[src/rtl/lt1_cmp.sv]
// lt1_cmp: registered WIDTH-bit comparator (lt/eq/gt) with a saturating count of lt results.
// Define LT1_CMP_SIGNED_EN to compare i0/i1 as two's-complement instead of unsigned.
module lt1_cmp #(
    parameter int WIDTH = 2,
    parameter int CNT_W = 8
) (
    input  logic             clk,
    input  logic             reset,
    input  logic [WIDTH-1:0] i0,
    input  logic [WIDTH-1:0] i1,
    input  logic             in_valid,
    output logic             lt,
    output logic             eq,
    output logic             gt,
    output logic             out_valid,
    output logic [CNT_W-1:0] lt_count
);
    logic less, greater;
`ifdef LT1_CMP_SIGNED_EN
    assign less    = $signed(i0) < $signed(i1);
    assign greater = $signed(i0) > $signed(i1);
`else
    assign less    = i0 < i1;
    assign greater = i0 > i1;
`endif
    always_ff @(posedge clk) begin
        if (reset) begin
            lt        <= 1'b0;
            eq        <= 1'b0;
            gt        <= 1'b0;
            out_valid <= 1'b0;
            lt_count  <= '0;
        end else begin
            out_valid <= in_valid;
            if (in_valid) begin
                lt <= less;
                eq <= i0 == i1;
                gt <= greater;
                if (less && lt_count != '1) lt_count <= lt_count + 1'b1;
            end
        end
    end
endmodule

[config.mk]
export PLATFORM = asap7
export DESIGN_NAME = lt1_cmp
export DESIGN_NICKNAME = d
export VERILOG_FILES = /design/src/rtl/lt1_cmp.sv
export SDC_FILE = /design/constraint.sdc
export NUM_CORES = 1
export LEC_CHECK = 0
export ABC_CLOCK_PERIOD_IN_PS = 250
export BUFFER_PORTS_ARGS = -buffer_cell BUFx4_ASAP7_75t_R
export CAP_MARGIN = 20
export CORE_MARGIN = 1
export CORE_UTILIZATION = 46
export CORNER = TC
export CTS_CLUSTER_SIZE = 12
export DETAILED_ROUTE_END_ITERATION = 10
export PLACE_DENSITY = 0.75
export SLEW_MARGIN = 20
export SYNTH_ARGS = -nofsm -noshare
export SYNTH_HDL_FRONTEND = slang
export SYNTH_SLANG_ARGS = --single-unit
export TNS_END_PERCENT = 5
[constraint.sdc]
# times in ps, capacitances in fF
create_clock -name clk -period 250 [get_ports clk]
set_clock_uncertainty 5 [all_clocks]
set_input_delay 50 -clock clk [delete_from_list [all_inputs] [get_ports clk]]
set_output_delay 50 -clock clk [all_outputs]
set_load 3 [all_outputs]
# After elaboration in Yosys (flattened, before gate mapping)
# Cells that the tools add are included.
dict set report totals {
  ff_bits 12
  inputBits 7
  out_inout_bits 12
  wordCells 12
}
dict set report op_classes {
  n_addsub 1
  magnitude_cmp 2
  eq_ne 2
  n_reduce_logical 2
}
# op n
set ops {}
lappend ops {{8-bit by 1-bit adder with 8-bit output (second input constant)} 1}
lappend ops {{8-bit != test (second input constant)} 1}
lappend ops {{2-bit equality test} 1}
lappend ops {{2-bit > comparator} 1}
lappend ops {{2-bit < comparator} 1}
lappend ops {{2-bit AND reduction} 1}
lappend ops {{1-bit logical AND} 1}

# Logic depth before layout (Yosys ltp)
# Gate-level depths: netlist (run 1).
dict set report depth {
  depth_word 3
  depth_mapped 7
  ltp_nobuf 5
}

# Worst setup path before layout (run 1)
# No wires, ideal clock.
dict set report synth_timing {
  path_type {register -> register}
  startpoint {register lt_count[0]}
  endpoint {register lt_count[4]}
  setup_time_ps 20.4
  arrival_ps 221.6
  required_time_ps 224.6
  path_slack_ps 3.0
  stages_incl_launch_ff 8
  path_buffers 2
  synth_period_minus_slack_ps 247.0
  cell_sequence {DFFHQNx1 > BUFx6f > OR4x2 > NOR2x1 > OR4x1 > BUFx3 > OR3x1 > AND3x1}
}
dict set report synth_between {
  elab_chain_len 3
  word_cells_on_any_way 4
  cone_classes {add/sub (1); eq/ne (1); reduce/logical (2)}
}
# element line_no
set synth_lines {}
lappend synth_lines {{start: declaration} 16} ;# output logic [CNT_W-1:0] lt_count
lappend synth_lines {{start signal: assignment} 39} ;# if (less && lt_count != '1) lt_count <= lt_count + 1'b1;
lappend synth_lines {{parallel branches: the longest is 3 deep, another holds 8-bit by 1-bit adder with 8-bit output} --}
# Parallel ways; which one is timed is not known.
# A chain may end at the register's enable or synchronous reset.

# Worst setup path in the final report (run 1)
dict set report layout_timing {
  startpoint {register lt_count[3]}
  endpoint {register lt_count[4]}
}
# The elaborated chain is that of the path after synthesis.

==> results of run 1 <==
==> critical path: cells and delay by family (launching register included) <==
kind,cells,cell delay [ps]
flops,1,55
simple gates,5,171
==> layout make-up <==
class,instances,area [um^2]
multi-input cells,39,4.389
clock buffers,3,0.2187
flip-flops and latches,12,3.499
fillers,98,5.103
repair buffers,28,2.712
well taps,30,0.8748
inverters,16,0.6998
==> registers in the layout, summed over array words and instances (netlist names) <==
register / count
gt: 1
lt: 1
lt_count: 8
out_valid: 1
eq: 1
==> kinds of logic (layout without fill, tap and decap cells) <==
logic type,count (synthesis),count (layout),synth area share (%)
AO/OA/AOI/OAI,19,19,27.11
XOR/XNOR,2,2,3.636
buffers and inverters,18,47,10.58
flip-flops,12,12,39.67
AND/OR/NAND/NOR,18,18,19.01
==> power breakdown <==
| group | switching [mW] | leakage, nW | total, mW | internal [mW] |
|---|---|---|---|---|
| clock | 0.0171 | 0.205 | 0.0296 | 0.0124 |
| combinational | 0.00945 | 9.67 | 0.0198 | 0.0104 |
| sequential | 0.000939 | 2.66 | 0.0596 | 0.0586 |
| total | 0.0275 | 12.5 | 0.109 | 0.0814 |
==> cells in the final DEF (no fill, tap or decap) <==
master    Yosys  layout
AND2x2        1       1
AND3x1        1       1
AOI211x1      1       1
AOI21x1       2       2
AOI221x1      1       1
BUFx2         0       3
BUFx3         1      10
BUFx4         0      18
DFFHQNx1     12      12
INVx1        16      16
NOR2x1        4       4
OA211x2       4       4
OA21x2        5       5
OA31x2        1       1
OAI21x1       5       5
OR2x2         1       1
OR2x4         1       1
OR3x1         6       6
OR4x1         3       3
OR4x2         1       1
XOR2x2        2       2
==> routing by layer <==
layer	routed length, um	track usage [%]
M2	64	10.84
M3	68	9.465
M4	10	1.837
M5	11	3.650
M6	0	0
M7	0	0
==> stage by stage <==
| stage | TNS, ps | std cells | worst slack [ps] | utilization (%) | power (mW) |
|---|---|---|---|---|---|
| 5_1_grt | 0 | 128 | 1.193 | 70.83 | 0.1123 |
| 3_5_place_dp | -4.138 | 125 | -1.519 | 69.58 | 0.08178 |
| 2_1_floorplan | 0 | 69 | 2.979 | - | 0.07442 |
| 4_1_cts | 0 | 128 | 8.595 | 70.83 | 0.1099 |
| 6_report | 0 | 128 | 8.446 | 70.83 | 0.1089 |
| 3_3_place_gp | 0 | 125 | 0.5070 | 69.58 | 0.08159 |
==> worst min-delay path by stage <==
stage	to	slack, ps	depth (start not counted)
4_1_cts	lt_count[7]$_SDFFE_PP0P_	23	2
5_1_grt	lt_count[7]$_SDFFE_PP0P_	21	2
3_5_place_dp	eq$_SDFFE_PP0P_	54	1
3_3_place_gp	eq$_SDFFE_PP0P_	55	1
2_1_floorplan	lt_count[7]$_SDFFE_PP0P_	40	1
6_report	lt_count[7]$_SDFFE_PP0P_	23	2
==> metrics.cfg, run 1 <==
[yosys]
synthFlopType=DFFHQNx1
netlist_instances=69
syn_nets=76
synth_top_area_share_pct=39.67
synth-seq-cells=12
synth_area_per_cell_um2=0.1278
synth.most_common_cell=INVx1
yosysSeqAreaShare_pct=39.67
syn_area_um2=8.821
postSynth.asyncResetShare_pct=0
yosysUniqueCellTypes=20
synth_top_cell_by_area=DFFHQNx1
yosys_warnings=1
synth_common_cells=INVx1, DFFHQNx1, OR3x1, OA21x2, OAI21x1
synth_area_leaders=DFFHQNx1, INVx1, OAI21x1

[run_status]
status=complete, no violations

[layout]
drive_above_1_share_pct=47.96
fin_area_um2=12.39
fin_nets=107
area_growth_pct=40.49
num_antenna_cells=0

[clock_network]
ctsResizeCount=0
cts_buffer_depth=2
numCtsBuffers=3
worstSkewPairLatency_ps=40
htreeDepth=1
cts_setup_buffers=0
cts_root_buffer=BUFx2
tritoncts=done
cts.reportedPaths.clkPinSlew_ps=21
cts_hold_buf=0
cts.sinks=12

[grt]
grt_pass1_wl_um=267
grt_use_total_pct=5.205
grt-ovfl-total=0
grt_max_degree=11
grt_pass1_vias=673

[timing]
rsz0062_at_grt=no
finalMaxSlewViolations=0
hold_viol=0
period_share_pct=96.62
max_clock_freq_mhz=4140
hold_ws_ps=23.28
worst_pin_slew_ps=79.89
period_minus_slack_ps=241.6
setup_violations=0
slew_headroom_pct=75.03

[floorplan]
io_pins=19
rows=15
fp.coreArea_um2=17.50
die-area_um2=40.69
die_w_um=6.379
die_y_um=6.379
initial_utilization_pct=50.42

[worst_hold_path]
hp-start=reset
holdCritPathClass=input port to flip-flop

[routing]
ant_nets=0
drc_errors=0
vias=673
vias_per_cell=5.258
wl_per_cell_um=1.203
drtIter0Drc=8
dr.pass1.iters=2
routed_wl_um=154

[placed_design]
dpl.hpwl_um=127
gp_congestion=0.4882
place_area_um2=12.17
portBuffers=18

[setup_path]
crit_path_end_kind=flip-flop
rr_startpoint=lt_count[3]$_SDFFE_PP0P_
reg2reg_setup_slack_ps=8
max_stage_delay_ps=55
critPathSlowestCell=OR4x2
worstPathMaxFanout=10
worstSetupPathType=flip-flop to flip-flop
startpoint_type=flip-flop
timing.critical_path.cells=OR4x2, NOR2x1, OR4x1, OR3x1, AND3x1
required_ps=275
rr_worst_depth=5
worst_r2r_endpoint=lt_count[4]$_SDFFE_PP0P_
crit_end=lt_count[4]$_SDFFE_PP0P_
cp.arrival_ps=267
startpoint=lt_count[3]$_SDFFE_PP0P_

[pwr]
p_per_area_nw_per_um2=8791
p_leak_nw=12.54
vdd_ir_drop_max_mv=2.573

[job]
cap_violations=0

No activity file was read; power rests on OpenSTA's default activity.
==> inputs of run 2 (changes only) <==
Settings changed: ABC_CLOCK_PERIOD_IN_PS 250 to 285, CORE_UTILIZATION 46 to 40, PLACE_DENSITY 0.75 to 0.65.
Clock period 250 ps to 285 ps, I/O delays scaled along.
==> metrics.cfg, run 2 (synthesized netlist as in run 1, its figures left out) <==
[floorplan]
rows=17  ; +2
io_pins=19  ; unchanged
die-area_um2=44.82  ; +10%
die_y_um=6.695  ; +5.0%
die_w_um=6.695  ; +5.0%
initial_utilization_pct=41.38  ; -9.0 points
fp.coreArea_um2=21.32  ; +22%

[placed_design]
portBuffers=18  ; unchanged
dpl.hpwl_um=119.2  ; -6.1%
gp_congestion=0.4631  ; -5.1%

[timing]
period_share_pct=91.76  ; -4.9 points
rsz0062_at_grt=no
period_minus_slack_ps=261.5  ; +19.96 ps
finalMaxSlewViolations=0  ; unchanged
hold_viol=0  ; unchanged
fin_setup_tns_ps=0  ; unchanged
hold_ws_ps=28.84  ; +5.560 ps
setup_violations=0  ; unchanged
slew_headroom_pct=74.29  ; -0.74 points
worst_pin_slew_ps=82.27  ; +2.375 ps
max_clock_freq_mhz=3824  ; -7.6%

[clock_network]
cts_setup_buffers=0  ; unchanged
cts_root_buffer=BUFx2
cts.reportedPaths.clkPinSlew_ps=24  ; +3 ps
htreeDepth=1  ; unchanged
tritoncts=done
cts.sinks=12  ; unchanged
cts_buffer_depth=2  ; unchanged
numCtsBuffers=3  ; unchanged
cts_hold_buf=0  ; unchanged
worstSkewPairLatency_ps=40  ; about the same
ctsResizeCount=0  ; unchanged

[run_status]
status=complete, no violations

[grt]
grt-ovfl-total=0  ; unchanged
grt_max_degree=11  ; unchanged
grt_use_total_pct=4.521  ; -0.68 points
grt_pass1_wl_um=256  ; -4.1%
grt_pass1_vias=656  ; -2.5%

[worst_hold_path]
whs_path_depth=2  ; unchanged
min_to=lt_count[7]$_SDFFE_PP0P_
hp-start=reset
holdCritPathClass=input port to flip-flop

[job]
cap_violations=0  ; unchanged

[routing]
vias_per_cell=5.056  ; -3.8%
wl_m4_um=13  ; +30%
drc_errors=0  ; unchanged
wl_m3_um=60  ; -12%
ant_nets=0  ; unchanged
drtIter0Drc=12  ; +4
wl_m2_um=58  ; -9.4%
wl_per_cell_um=1.111  ; -7.6%
dr.pass1.iters=2  ; unchanged
routed_wl_um=140  ; -9.1%
vias=637  ; -5.3%

[setup_path]
reg2reg_setup_slack_ps=23  ; +15 ps
worstPathMaxFanout=10  ; unchanged
startpoint_type=flip-flop
rr_startpoint=lt_count[2]$_SDFFE_PP0P_
worst_r2r_endpoint=lt_count[4]$_SDFFE_PP0P_
worstSetupPathType=flip-flop to flip-flop
crit_path_end_kind=flip-flop
rr_worst_depth=5  ; unchanged
cp.arrival_ps=288  ; +21 ps
required_ps=311  ; +36 ps
startpoint=lt_count[2]$_SDFFE_PP0P_

[layout]
final_cell_mix=BUFx4, INVx1, DFFHQNx1
largest_reg_flops=8  ; unchanged
area_growth_pct=36.20
fin_nets=100  ; -6.5%
drive_above_1_share_pct=44.57  ; -3.4 points
final_common_cell=BUFx4
ff_latch_area_um2=3.499  ; unchanged
multiInputGateArea_um2=4.389  ; unchanged
num-fill-cells=126  ; +29%
largest-register=lt_count
num_antenna_cells=0  ; unchanged

[pwr]
p_per_area_nw_per_um2=8559  ; -2.6%
p_leak_nw=11.27  ; -10%
vdd_ir_drop_max_mv=2.657  ; +3.3%

==> run 2: changes by cell type in the layout (fill, tap and decap cells not counted) <==
cell and delta:
BUFx3 -7, BUFx4f +1
==> run 2: layout make-up <==
| type | count | area share [%] |
|---|---|---|
| multi-input cells | 39 | 36.53 |
| repair buffers | 21 | 17.48 |
| well taps | 34 | 8.252 |
| inverters | 16 | 5.825 |
| clock buffers | 4 | 2.791 |
| flip-flops and latches | 12 | 29.13 |
==> run 2: how the worst max path moves through the flow <==
stage,endpoint,slack [ps],cells after the start
after floorplan,lt_count[4]$_SDFFE_PP0P_,38,7
after global placement,lt_count[4]$_SDFFE_PP0P_,24,5
after detailed placement,lt_count[4]$_SDFFE_PP0P_,21,5
after CTS,lt_count[4]$_SDFFE_PP0P_,23,5
after global routing,lt_count[4]$_SDFFE_PP0P_,17,5
final,lt_count[4]$_SDFFE_PP0P_,23,5
==> run 2: layer usage <==
| metal | track usage, % | share of wire, % |
|---|---|---|
| M6 | 0 | 0 |
| M5 | 1.990 | 5.7 |
| M3 | 7.970 | 43 |
| M7 | 0 | 0 |
| M4 | 2.430 | 9.3 |
| M2 | 10.03 | 41 |
==> run 2: through the flow <==
step	total power, mW	std cells	instance area (um^2)	worst slack, ps	util [%]
floorplan	0.06528	69	8.821	37.98	-
global placement	0.07136	122	11.68	23.98	54.79
detailed placement	0.07141	122	11.68	20.58	54.79
CTS	0.1042	126	12.01	23.30	56.36
global route	0.1061	126	12.01	16.98	56.36
finish	0.1028	126	12.01	23.49	56.36
==> run 2: power breakdown <==
part	internal, mW	switching, mW	leakage, nW
Sequential	0.0513	0.000811	2.66
Combinational	0.00883	0.00824	8.27
Clock	0.0172	0.0165	0.341
==> run 2: worst max-delay path: stages (launching register included) <==
cell and delay [ps]:
DFFHQNx1 68, OR4x2 61, NOR2x1 15, OR4x1 49, OR3x1 29, AND3x1 24
==> inputs of run 3 (changes only) <==
Settings changed: BUFFER_PORTS_ARGS -buffer_cell BUFx4_ASAP7_75t_R to -buffer_cell BUFx2_ASAP7_75t_R.
==> metrics.cfg, run 3 (synthesized netlist as in run 1, its figures left out) <==
[routing]
vias=630  ; -1.1%
ant_nets=0  ; unchanged
drc_errors=0  ; unchanged
wl_per_cell_um=1.119  ; +0.71%
vias_per_cell=5.000  ; -1.1%
dr.pass1.iters=2  ; unchanged
routed_wl_um=141  ; +0.71%
drtIter0Drc=10  ; -2

[layout]
ff_latch_area_um2=3.499  ; unchanged
largest_reg_flops=8  ; unchanged
num_antenna_cells=0  ; unchanged
num-fill-cells=135  ; +7.1%
multiInputGateArea_um2=4.389  ; unchanged
fin_nets=100  ; unchanged
fin_area_um2=11.49  ; -4.4%
area_growth_pct=30.25
largest-register=lt_count
drive_above_1_share_pct=44.57  ; unchanged
final_common_cell=BUFx2
final_cell_mix=BUFx2, INVx1, DFFHQNx1

[clock_network]
tritoncts=done
numCtsBuffers=3  ; unchanged
cts.sinks=12  ; unchanged
ctsResizeCount=0  ; unchanged
htreeDepth=1  ; unchanged
cts_root_buffer=BUFx2
cts.reportedPaths.clkPinSlew_ps=25  ; about the same
worstSkewPairLatency_ps=42  ; about the same
cts_setup_buffers=0  ; unchanged
cts_hold_buf=0  ; unchanged
cts_buffer_depth=2  ; unchanged

[floorplan]
fp.coreArea_um2=21.32  ; unchanged
initial_utilization_pct=41.38  ; unchanged
die_y_um=6.695  ; unchanged
die_w_um=6.695  ; unchanged
rows=17  ; unchanged
io_pins=19  ; unchanged
die-area_um2=44.82  ; unchanged

[setup_path]
cp.arrival_ps=289  ; about the same
required_ps=313  ; about the same
worstPathMaxFanout=10  ; unchanged
worstSetupPathType=flip-flop to flip-flop
crit_path_end_kind=flip-flop
startpoint_type=flip-flop

[timing]
period_minus_slack_ps=261.6  ; +0.05460 ps
fin_setup_tns_ps=0  ; unchanged
setup_violations=0  ; unchanged
max_clock_freq_mhz=3823  ; about the same
period_share_pct=91.78  ; about the same
finalMaxSlewViolations=0  ; unchanged
worst_pin_slew_ps=84.22  ; +1.950 ps
rsz0062_at_grt=no
slew_headroom_pct=73.68  ; -0.61 points
hold_viol=0  ; unchanged
hold_ws_ps=26.84  ; -1.995 ps

[grt]
grt_use_total_pct=4.232  ; -0.29 points
grt-ovfl-total=0  ; unchanged
grt_max_degree=11  ; unchanged
grt_pass1_wl_um=231  ; -9.8%
grt_pass1_vias=638  ; -2.7%

[pwr]
p_leak_nw=9.928  ; -12%
vdd_ir_drop_max_mv=3.683  ; +39%
p_per_area_nw_per_um2=8871  ; +3.6%

[placed_design]
place_area_um2=11.15  ; -4.5%
portBuffers=18  ; unchanged
dpl.hpwl_um=114.4  ; -4.0%
gp_congestion=0.4720  ; +1.9%

[worst_hold_path]
holdCritPathClass=input port to flip-flop

[job]
cap_violations=0  ; unchanged

[run_status]
status=complete, no violations

-- run 3: cell types whose count changed in the layout (fill, tap and decap cells not counted) --
| cell | previous run | this run |
|---|---|---|
| BUFx4 | 18 | 0 |
| BUFx2 | 3 | 21 |
-- run 3: area by class of cell --
type                       count  area share (%)
timing repair buffer          21           13.71
sequential                    12           30.46
tap                           34           8.629
clock buffer                   4           2.919
inverter                      16           6.091
multi-input combinational     39           38.20
-- run 3: worst max-delay path, cell delays in order, from the launching register on --
cell,delay [ps]
DFFHQNx1,67
OR4x2,61
NOR2x1,15
OR4x1,49
OR3x1,30
AND3x1,24
-- run 3: final timing paths --
kind                             from                  endpoint  slack (ps)  cells past startpoint
max          lt_count[2]$_SDFFE_PP0P_  lt_count[4]$_SDFFE_PP0P_          23                      5
min                             reset  lt_count[7]$_SDFFE_PP0P_          27                      2
max reg2reg  lt_count[2]$_SDFFE_PP0P_  lt_count[4]$_SDFFE_PP0P_          23                      5
min reg2reg           eq$_SDFFE_PP0P_           eq$_SDFFE_PP0P_          54                      1
-- run 3: metrics by stage --
step	cells	power, mW	worst slack (ps)	util (%)
finish	126	0.1019	23.43	53.90
floorplan	69	0.06528	37.98	-
global placement	122	0.06964	23.07	52.33
global route	126	0.1043	18.91	53.90
detailed placement	122	0.06966	20.54	52.33
CTS	126	0.1023	23.52	53.90
-- run 3: routing by layer --
layer	wire [um]	share of wire (%)	global-route usage, %
M7	0	0	0
M6	0	0	0
M5	9	6.4	2.886
M4	14	9.9	2.818
M3	60	43	7.749
M2	57	40	7.652
-- run 3: report_power, final --
part | leakage [nW] | internal, mW | switching (mW) | total [mW]
Clock | 0.341 | 0.0172 | 0.0173 | 0.0344
Sequential | 2.66 | 0.0513 | 0.000813 | 0.0521
Combinational | 6.93 | 0.00712 | 0.00824 | 0.0154
